$ cat src/rtl/spi_fsm_pkg.sv
// Shared types and constants for the SPI peripheral control FSM.
// Holds the state encoding, default sizing and the state-to-enable decode.
package spi_fsm_pkg;

    localparam int   DEF_WIDTH = 8;
    localparam int   DEF_CNT_W = 4;
    localparam logic RW_READ   = 1'b1;

    typedef enum logic [2:0] {
        IDLE       = 3'd0,
        GET_ADDR   = 3'd1,
        GOT_ADDR   = 3'd2,
        READ_LOAD  = 3'd3,
        READ_SHIFT = 3'd4,
        WRITE_GET  = 3'd5,
        WRITE_DM   = 3'd6,
        DONE       = 3'd7
    } stateT;

    typedef struct packed {
        logic srWe;
        logic addrWe;
        logic dmWe;
        logic misoBufe;
        logic busy;
    } fsmOutT;

    // Moore decode: the enables depend on the current state alone.
    function automatic fsmOutT decodeState(input stateT s);
        fsmOutT o;
        o      = '0;
        o.busy = (s != IDLE);
        case (s)
            GOT_ADDR:   o.addrWe   = 1'b1;
            READ_LOAD:  o.srWe     = 1'b1;
            READ_SHIFT: o.misoBufe = 1'b1;
            WRITE_DM:   o.dmWe     = 1'b1;
            default:    ;
        endcase
        return o;
    endfunction

endpackage

$ cat src/rtl/spi_fsm_bit_counter.sv
// Bit counter for the SPI control FSM.
// A synchronous clear takes priority over an increment.
module bit_counter
    import spi_fsm_pkg::*;
#(
    parameter int CNT_W = DEF_CNT_W
) (
    input  logic             clk,
    input  logic             rst_n,
    input  logic             clr,
    input  logic             inc,
    output logic [CNT_W-1:0] count
);

    // NOTE: sequential state is updated with <= so every flop samples
    // pre-edge values; the async reset gives a known value without a clock.
    always_ff @(posedge clk or negedge rst_n) begin
        if (!rst_n) begin
            count <= '0;
        end else if (clr) begin
            count <= '0;
        end else if (inc) begin
            count <= count + CNT_W'(1);
        end
    end

endmodule

$ cat src/rtl/spi_fsm.sv
// Control FSM of the SPI memory peripheral: generates shift-register load,
// address latch, data-memory write and MISO buffer enables from SCLK edges.
module spi_fsm
    import spi_fsm_pkg::*;
#(
    parameter int WIDTH = DEF_WIDTH,
    parameter int CNT_W = DEF_CNT_W
) (
    input  logic clk,
    input  logic rst_n,
    input  logic cs_n,
    input  logic sclk_pos,
    input  logic sclk_neg,
    input  logic rw_bit,
    output logic sr_we,
    output logic addr_we,
    output logic dm_we,
    output logic miso_bufe,
    output logic busy
);

    localparam logic [CNT_W-1:0] LAST_BIT = CNT_W'(WIDTH - 1);

    stateT            state;
    stateT            nextState;
    logic             cntClr;
    logic             cntInc;
    logic [CNT_W-1:0] count;
    fsmOutT           outs;

    bit_counter #(.CNT_W(CNT_W)) bitCnt (
        .clk   (clk),
        .rst_n (rst_n),
        .clr   (cntClr),
        .inc   (cntInc),
        .count (count)
    );

    always_ff @(posedge clk or negedge rst_n) begin
        if (!rst_n) begin
            state <= IDLE;
        end else begin
            state <= nextState;
        end
    end

    // NOTE: every signal written here gets a default first, so no path
    // through the case can leave one unassigned and infer a latch.
    always_comb begin
        nextState = state;
        cntClr    = 1'b0;
        cntInc    = 1'b0;
        if (state != IDLE && cs_n) begin
            // Deselect overrides terminal count and every other transition.
            nextState = IDLE;
            cntClr    = 1'b1;
        end else begin
            case (state)
                IDLE: begin
                    cntClr = 1'b1;
                    if (!cs_n) begin
                        nextState = GET_ADDR;
                    end
                end
                GET_ADDR: begin
                    if (sclk_pos) begin
                        if (count == LAST_BIT) begin
                            nextState = GOT_ADDR;
                            cntClr    = 1'b1;
                        end else begin
                            cntInc = 1'b1;
                        end
                    end
                end
                GOT_ADDR: begin
                    nextState = (rw_bit == RW_READ) ? READ_LOAD : WRITE_GET;
                end
                READ_LOAD: begin
                    nextState = READ_SHIFT;
                end
                READ_SHIFT: begin
                    // Data leaves on falling edges while MISO is driven.
                    if (sclk_neg) begin
                        if (count == LAST_BIT) begin
                            nextState = DONE;
                            cntClr    = 1'b1;
                        end else begin
                            cntInc = 1'b1;
                        end
                    end
                end
                WRITE_GET: begin
                    if (sclk_pos) begin
                        if (count == LAST_BIT) begin
                            nextState = WRITE_DM;
                            cntClr    = 1'b1;
                        end else begin
                            cntInc = 1'b1;
                        end
                    end
                end
                WRITE_DM: begin
                    nextState = DONE;
                end
                DONE: begin
                    nextState = DONE;
                end
                default: begin
                    nextState = IDLE;
                    cntClr    = 1'b1;
                end
            endcase
        end
    end

    always_comb begin
        outs = decodeState(state);
    end

    assign sr_we     = outs.srWe;
    assign addr_we   = outs.addrWe;
    assign dm_we     = outs.dmWe;
    assign miso_bufe = outs.misoBufe;
    assign busy      = outs.busy;

endmodule

$ cat config.mk
export PLATFORM = asap7
export DESIGN_NAME = spi_fsm
export DESIGN_NICKNAME = d
export VERILOG_FILES = /design/src/rtl/spi_fsm_pkg.sv /design/src/rtl/spi_fsm_bit_counter.sv /design/src/rtl/spi_fsm.sv
export SDC_FILE = /design/constraint.sdc
export NUM_CORES = 1
export LEC_CHECK = 0
export ABC_CLOCK_PERIOD_IN_PS = 260
export CAP_MARGIN = 20
export CORE_AREA = 1 1 5.1 5.3
export CORNER = TC
export CTS_BUF_LIST = BUFx2_ASAP7_75t_R
export CTS_CLUSTER_DIAMETER = 8
export DETAILED_ROUTE_END_ITERATION = 6
export DIE_AREA = 0 0 6.1 6.3
export DONT_BUFFER_PORTS = 1
export PLACE_DENSITY_LB_ADDON = 0.2
export SLEW_MARGIN = 20
export SYNTH_ARGS = -nofsm -noshare
export SYNTH_HDL_FRONTEND = slang
export SYNTH_SLANG_ARGS = --single-unit
$ cat constraint.sdc
# times in ps, capacitances in fF
create_clock -name clk -period 260 [get_ports clk]
set_input_delay 26 -clock clk [delete_from_list [all_inputs] [get_ports clk]]
set_output_delay 26 -clock clk [all_outputs]
set_load 5 [all_outputs]
### After elaboration in Yosys (flattened, before gate mapping)

Index checks and enable logic that the tools add are counted.

* flip-flop bits (word level): 7
* input port bits: 6
* output and inout bits: 5
* word-level logic and storage cells: 51

* $add $sub $neg: 1
* equal/unequal tests: 15
* multiplexer cells: 26
* reductions and logical operators: 7

Operators with widths (count)
* two-way mux 3 bit: 9
* inequality test 3 bit, second input constant: 7
* one-hot mux 3 bit (7 select lines): 1
* equality test 3 bit, second input constant: 4
* two-way mux 1 bit: 12
* two-way mux 4 bit: 2
* AND reduction 7 bit: 1
* equality test 3 x 2 -> 1 bit, second input constant: 2
* adder 4 x 1 -> 4 bit, second input constant: 1
* equality test 4 x 3 -> 1 bit, second input constant: 1
* OR reduction 2 bit: 2
* equality test 3 x 1 -> 1 bit, second input constant: 1
* zero test 3 bit: 1
* one-hot mux 1 bit (3 select lines): 1
* nonzero test 3 bit: 1
* one-hot mux 1 bit (2 select lines): 1
* nonzero test 2 bit: 1
* logical AND 1 bit: 1

### Logic depth before layout (Yosys ltp)

Gate-level depths: netlist of the first run.

* depth in word-level cells: 7
* mapped depth: 6

### Modules after synthesis

A second synthesis of the first run with hierarchy kept.

* cells, all modules: 67
* area, all modules: 8.194 sq um

By module, submodules not included
* spi_fsm: times used 1, cells each 44, area an instance 4.913 sq um, seq. area each 1.137 sq um
* bit_counter: times used 1, cells each 23, area an instance 3.280 sq um, seq. area each 1.516 sq um

### Worst setup path before layout of the first run

OpenSTA, ideal clock, no wires.

* path type: register to register
* start point: register bitCnt.count[0]
* end point: register bitCnt.count[2]
* library setup time: 21.8 ps
* data arrival time: 204.3 ps
* data required time: 238.2 ps
* setup slack: 33.9 ps
* stages on the path, launching flop included: 6
* buffers on the path: 0
* period minus slack after synthesis: 226.1 ps
* path through: DFFASRHQNx1 -> OR2x2 -> OA31x2 -> OA21x2 -> AO21x1 -> AND4x2

* longest elaborated chain between the ends: 6
* elaborated cells between the ends (all ways): 15
* those cells by class: add/sub: 1; eq/ne: 1; mux: 12; reduce/logical: 1

RTL lines
* start: declaration: RTL line spi_fsm_bit_counter.sv:12 `output logic [CNT_W-1:0] count`
* start signal: assignment: RTL line spi_fsm_bit_counter.sv:23 `count <= count + CNT_W'(1);`
* equality test 4 x 3 -> 1 bit: RTL line spi_fsm.sv:67, spi_fsm.sv:84, spi_fsm.sv:94
* two-way mux 1 bit: RTL line spi_fsm.sv:67, spi_fsm.sv:84, spi_fsm.sv:94
* two-way mux 1 bit (on tied branches): RTL line spi_fsm.sv:83, spi_fsm.sv:66, spi_fsm.sv:93
* one-hot mux 1 bit (3 select lines) or one-hot mux 1 bit (2 select lines) (tied branches): RTL line spi_fsm.sv:58 `case (state)`
* two-way mux 1 bit: RTL line spi_fsm.sv:53 `if (state != IDLE && cs_n) begin`
* two-way mux 4 bit or nonzero test 2 bit (tied branches)

Parallel ways exist; a longest one is shown, timed or not. The select of a mux whose other input is x is not followed.
A chain may end at the register's enable or synchronous reset.

### Worst setup path after layout of the first run

* start point: register state[2]
* end point: register bitCnt.count[2]

* longest elaborated chain between the ends: 5
* elaborated cells between the ends (all ways): 13
* those cells by class: eq/ne: 3; mux: 5; reduce/logical: 5

RTL lines
* start: declaration: RTL line spi_fsm.sv:24 `stateT state;`
* start signal: assignment: RTL line spi_fsm.sv:43 `state <= nextState;`
* equality test 3 bit or equality test 3 x 1 -> 1 bit (tied branches): RTL line spi_fsm.sv:58
* OR reduction 2 bit (no line)
* one-hot mux 1 bit (3 select lines) or one-hot mux 1 bit (2 select lines) (tied branches): RTL line spi_fsm.sv:58
* two-way mux 1 bit: RTL line spi_fsm.sv:53
* two-way mux 4 bit or nonzero test 2 bit (tied branches)

Parallel ways exist; a longest one is shown, timed or not.

==> results of run 1 <==
==> cells by family after synthesis <==
| group | after synthesis | share of synthesized area |
|---|---|---|
| buffers and inverters | 10 | 0.1092 |
| other | 1 | 0.005747 |
| xor gates and xnor gates | 2 | 0.04598 |
| and+or+nand+nor | 24 | 0.2969 |
| AOI/OAI and AO/OA | 13 | 0.1935 |
| DFF | 7 | 0.3487 |
==> worst max-delay path, cell delays in order, from the launching register on <==
cell	delay [ps]
DFFASRHQNx1	88
INVx4	18
AND3x1	29
OA21x2	30
AO21x1	22
AND4x2	36
==> metal layers <==
metal | GRT usage | vias up | wire length [um]
M1 | - | 217 | -
M2 | 0.1077 | 290 | 48
M3 | 0.08137 | 36 | 59
M4 | 0.03211 | 7 | 21
M5 | 0.01741 | 0 | 6
M6 | 0 | 0 | 0
M7 | 0 | - | 0
==> registers in the layout, summed over array words and instances, names as in the netlist <==
register and count:
bitCnt.count 4, state 3
==> worst paths after layout <==
path | from | end | slack, ps | cells past startpoint
setup reg to reg | state[2] | bitCnt.count[2] | 19 | 5
hold reg to reg | bitCnt.count[3] | bitCnt.count[3] | 71 | 2
min in group asynchronous | rst_n | state[1] | 14 | 3
setup / recovery | state[2] | bitCnt.count[2] | 19 | 5
max in group asynchronous | rst_n | bitCnt.count[2] | 232 | 3
hold / removal | cs_n | bitCnt.count[1] | 5 | 2
==> report_power, final <==
part | internal, mW | total, mW | switching, mW
Combinational | 0.0370 | 0.0793 | 0.0423
Clock | 0.0155 | 0.0282 | 0.0127
Sequential | 0.0283 | 0.0400 | 0.0117
==> cells in the mapped netlist, types with 2 or more instances <==
cell / n / area share
NAND2x1: 2 / 0.023
NOR2x1: 2 / 0.023
AND3x1: 9 / 0.10
AND2x2: 3 / 0.034
AND4x2: 2 / 0.031
OA211x2: 2 / 0.031
INVx1: 4 / 0.023
AO21x1: 3 / 0.034
DFFASRHQNx1: 7 / 0.35
BUFx6f: 3 / 0.057
OR3x1: 2 / 0.023
XNOR2x1: 2 / 0.046
AOI21x1: 2 / 0.031
OA21x2: 4 / 0.054
==> area by class of cell <==
cell class	instances	area [um^2]	share of cell area
Clock buffer	4	0.2916	0.03130
Inverter	7	0.3937	0.04225
Multi-Input combinational cell	39	4.082	0.4382
Sequential cell	7	2.654	0.2848
Tap cell	30	0.8748	0.09390
Tie cell	7	0.3062	0.03286
Timing Repair Buffer	9	0.7144	0.07668
==> qor.yml, run 1 <==
cells_and_area:
  final_cell_mix: "AND3x1, BUFx2, DFFASRHQNx1, TIEHIx1"
  drive_above_1_share: 0.3973
  fillers: 87
  area_growth_pct: 22.41
  n_antenna_cell: 0
  nets: 80
  utilization: 0.5680
  design_area_um2: 9.317
  layoutNonFillerInstCount: 103
power_and_ir_drop:
  power.total_mw: 0.1475
  p_leak_nw: 6.609
  vdd_ir_drop_max_uv: 4263
  p_per_area_mw_per_mm2: 15830
sta:
  worst_slack_ps: 19.00
  report.final.slew_viol_count: 0
  relSlewSlack: 0.7751
  min_period_ps: 241.0
  fmaxAchievable_mhz: 4149
  hold_viol: 0
  tightest_slew_ps: 71.95
  setup_viol_count_final: 0
  hold_slack_ps: 5.393
  rsz0062_at_grt: "false"
  min_period_over_period: 0.9269
  finClkSkew_ps: 1.899
  finalSetupTns_ps: 0
cts:
  cts_buffers: 3
  root_buffer: "BUFx2"
  cts_setup_buffers: 0
  cts.clk_slew.worst_paths_ps: 16
  numClockSinks: 7
  clk_latency_ps: 38
  cts_tree: "built"
  clockBufferDepth: 2
  cts.repair.resized: 0
  holdBufCountCts: 5
  cts_max_level: 1
placed_design:
  port_buffers: 0
  place_congestion: 0.4737
  place_area_um2: 8.661
  dp_slack_ps: 19.87
  placedCellCount: 94
  hpwlAfterDp_um: 110.1
global_route:
  grt_remaining_overflow: 0
  grt.total_usage: 0.04780
  grt_pass1_vias: 516
  grt_first_pass_wirelength_um: 225
  grt_max_degree: 8
logic_synthesis:
  ys_seq_area_frac: 0.3487
  synth_ff_type: "DFFASRHQNx1"
  syn-cell-area_um2: 7.611
  synth.avg_cell_area_um2: 0.1335
  synth.distinct_cells: 24
  async_flop_share: 1.000
  synth_warnings: 1
  ys_seq_elements: 7
  syn_inst: 57
floorplanning:
  die_y_um: 6.300
  num_io_pins: 11
  initial_core_util: 0.4640
  die_area_um2: 38.43
  die_x_um: 6.100
  core-area_um2: 16.40
  num_rows: 15
route:
  drt-initial-drc-count: 10
  drcViolationCount: 0
  firstDrtPassIters: 3
  drt-vias-per-instance: 5.340
  ant_nets: 0
  routedWlPerCell_um: 1.311
  dr_total_vias: 550
  wl_um: 135
run:
  max_cap_viol_count: 0
critical_path:
  worst_setup_path_start_kind: "register"
  crit_type: "reg2reg"
  end_kind: "register"
  cp_max_fo: 6
  crit_required_ps: 280
  arrival_ps: 261
min_path:
  hp-class: "in2reg"
outcome:
  status: "completed"
(Power assumes the default switching activity.)
==> inputs of run 2 (changes only) <==
--- a/config.mk
+++ b/config.mk
@@ -7,12 +7,13 @@
 export LEC_CHECK = 0
 export ABC_CLOCK_PERIOD_IN_PS = 260
 export CAP_MARGIN = 20
-export CORE_AREA = 1 1 5.1 5.3
+export CELL_PAD_IN_SITES_DETAIL_PLACEMENT = 1
+export CELL_PAD_IN_SITES_GLOBAL_PLACEMENT = 2
+export CORE_UTILIZATION = 41
 export CORNER = TC
 export CTS_BUF_LIST = BUFx2_ASAP7_75t_R
 export CTS_CLUSTER_DIAMETER = 8
 export DETAILED_ROUTE_END_ITERATION = 6
-export DIE_AREA = 0 0 6.1 6.3
 export DONT_BUFFER_PORTS = 1
 export PLACE_DENSITY_LB_ADDON = 0.2
 export SLEW_MARGIN = 20
==> qor.yml, run 2 (synthesis gave the netlist of run 1 again) <==
route:
  firstDrtPassIters: 2
  wl_m4_um: 10
  drt-initial-drc-count: 16
  wl_um: 139
  drcViolationCount: 0
  ant_nets: 0
  routedWlPerCell_um: 1.350
  dr_total_vias: 524
  routed.top_layer: "M5"
  drt-vias-per-instance: 5.087
  routedLengthm2_um: 57
  wl_m3_um: 67
power_and_ir_drop:
  sw_frac_of_total: 0.4615
  p_int_mw: 0.07804
  power.total_mw: 0.1449
  vdd_ir_drop_max_uv: 4266
  net-switching-power_mw: 0.06688
  p_leak_nw: 6.592
  p_per_area_mw_per_mm2: 15580
  power.share.combinational: 0.547
  pwr-share-clk: 0.176
  p_seq_frac: 0.278
floorplanning:
  die_y_um: 6.308
  num_io_pins: 11
  die_area_um2: 39.79
  num_rows: 15
  core-area_um2: 17.28
  initial_core_util: 0.4405
  die_x_um: 6.308
cells_and_area:
  n_antenna_cell: 0
  nets: 80
  reg.largest.list: "bitCnt.count: 4 flops, state: 3 flops"
  drive_above_1_share: 0.3973
  regMostFlops: "bitCnt.count"
  design_area_um2: 9.302
  fillers: 132
  layoutNonFillerInstCount: 103
  largest_reg_flops: 4
  area_growth_pct: 22.22
  final_common_cell: "AND3x1"
  regArea_um2: 2.654
  final_cell_mix: "AND3x1, BUFx2, DFFASRHQNx1, TIEHIx1"
  multiInputGateArea_um2: 4.082
sta:
  tightest_slew_ps: 73.29
  setup_viol_count_final: 0
  min_period_over_period: 0.9322
  fmaxAchievable_mhz: 4126
  hold_viol: 0
  hold_slack_ps: 4.933
  relSlewSlack: 0.7710
  rsz0062_at_grt: "false"
  report.final.slew_viol_count: 0
  min_period_ps: 242.4
  finClkSkew_ps: 2.556
  finalSetupTns_ps: 0
critical_path:
  crit_slowest_cell: "DFFASRHQNx1"
  arrival_ps: 262
  path_cells: "INVx4 -> AND3x1 -> OA21x2 -> AO21x1 -> AND4x2"
  r2r_slack_ps: 18
  cp_slowest_stage_delay_ps: 88
  crit_required_ps: 280
  crit_type: "reg2reg"
  cp_max_fo: 6
  end_kind: "register"
  worst_setup_path_start_kind: "register"
cts:
  cts.repair.resized: 0
  cts_setup_buffers: 0
  cts_tree: "built"
  root_buffer: "BUFx2"
  cts_max_level: 1
  numClockSinks: 7
  holdBufCountCts: 5
  clk_latency_ps: 38
  cts.clk_slew.worst_paths_ps: 17
  clockBufferDepth: 2
  cts_buffers: 3
outcome:
  status: "completed"
placed_design:
  place_area_um2: 8.661
  port_buffers: 0
  placedCellCount: 94
  place_congestion: 0.4891
  hpwlAfterDp_um: 112.1
global_route:
  grt_pass1_vias: 528
  grt_first_pass_wirelength_um: 240
  grt_remaining_overflow: 0
  grt.total_usage: 0.04658
  grt_max_degree: 9
run:
  max_cap_viol_count: 0
min_path:
  hp-class: "in2reg"
==> run 2: worst max-delay path, delay by kind of cell (launching register included) <==
kind                   cells  cell delay (ps)
AO/OA/AOI/OAI              2               53
buffers and inverters      1               18
flip-flops                 1               88
AND/OR/NAND/NOR            2               66
==> run 2: stage by stage <==
step / utilization / setup WS, ps
after detailed placement: 0.5013 / 17.41
after CTS: 0.5384 / 17.87
final: 0.5384 / 17.62
after global placement: 0.5013 / 15.04
after floorplan: - / 33.92
after global routing: 0.5384 / 12.10
==> run 2: per-layer routing <==
metal | vias up | GRT usage
M7 | - | 0
M6 | 0 | 0
M5 | 0 | 0.01370
M4 | 7 | 0.02165
M3 | 20 | 0.08600
M2 | 281 | 0.1075
M1 | 216 | -
==> run 2: power by group through the flow <==
stage | combinational, mW | clock (mW) | sequential, mW
5_1_grt | 0.0833 | 0.0270 | 0.0411
6_report | 0.0792 | 0.0254 | 0.0402
2_1_floorplan | 0.0804 | 0 | 0.0320
3_5_place_dp | 0.0765 | 0 | 0.0410
3_3_place_gp | 0.0772 | 0 | 0.0409
4_1_cts | 0.0796 | 0.0254 | 0.0403
==> run 2: path summary, 6_finish.rpt <==
kind,startpoint,depth (start not counted),endpoint
worst max-delay path,state[2],5,bitCnt.count[2]
worst min-delay path,cs_n,2,state[1]
worst max register to register,state[2],5,bitCnt.count[2]
worst min register to register,bitCnt.count[3],2,bitCnt.count[3]
max in group asynchronous,rst_n,3,state[0]
min in group asynchronous,rst_n,3,state[1]
==> run 2: area by class of cell <==
cell class | count | share of cell area
Sequential cell | 7 | 0.2853
Inverter | 7 | 0.04232
Tap cell | 30 | 0.09404
Clock buffer | 3 | 0.02351
Timing Repair Buffer | 9 | 0.07680
Multi-Input combinational cell | 39 | 0.4389
Clock inverter | 1 | 0.006270
Tie cell | 7 | 0.03292
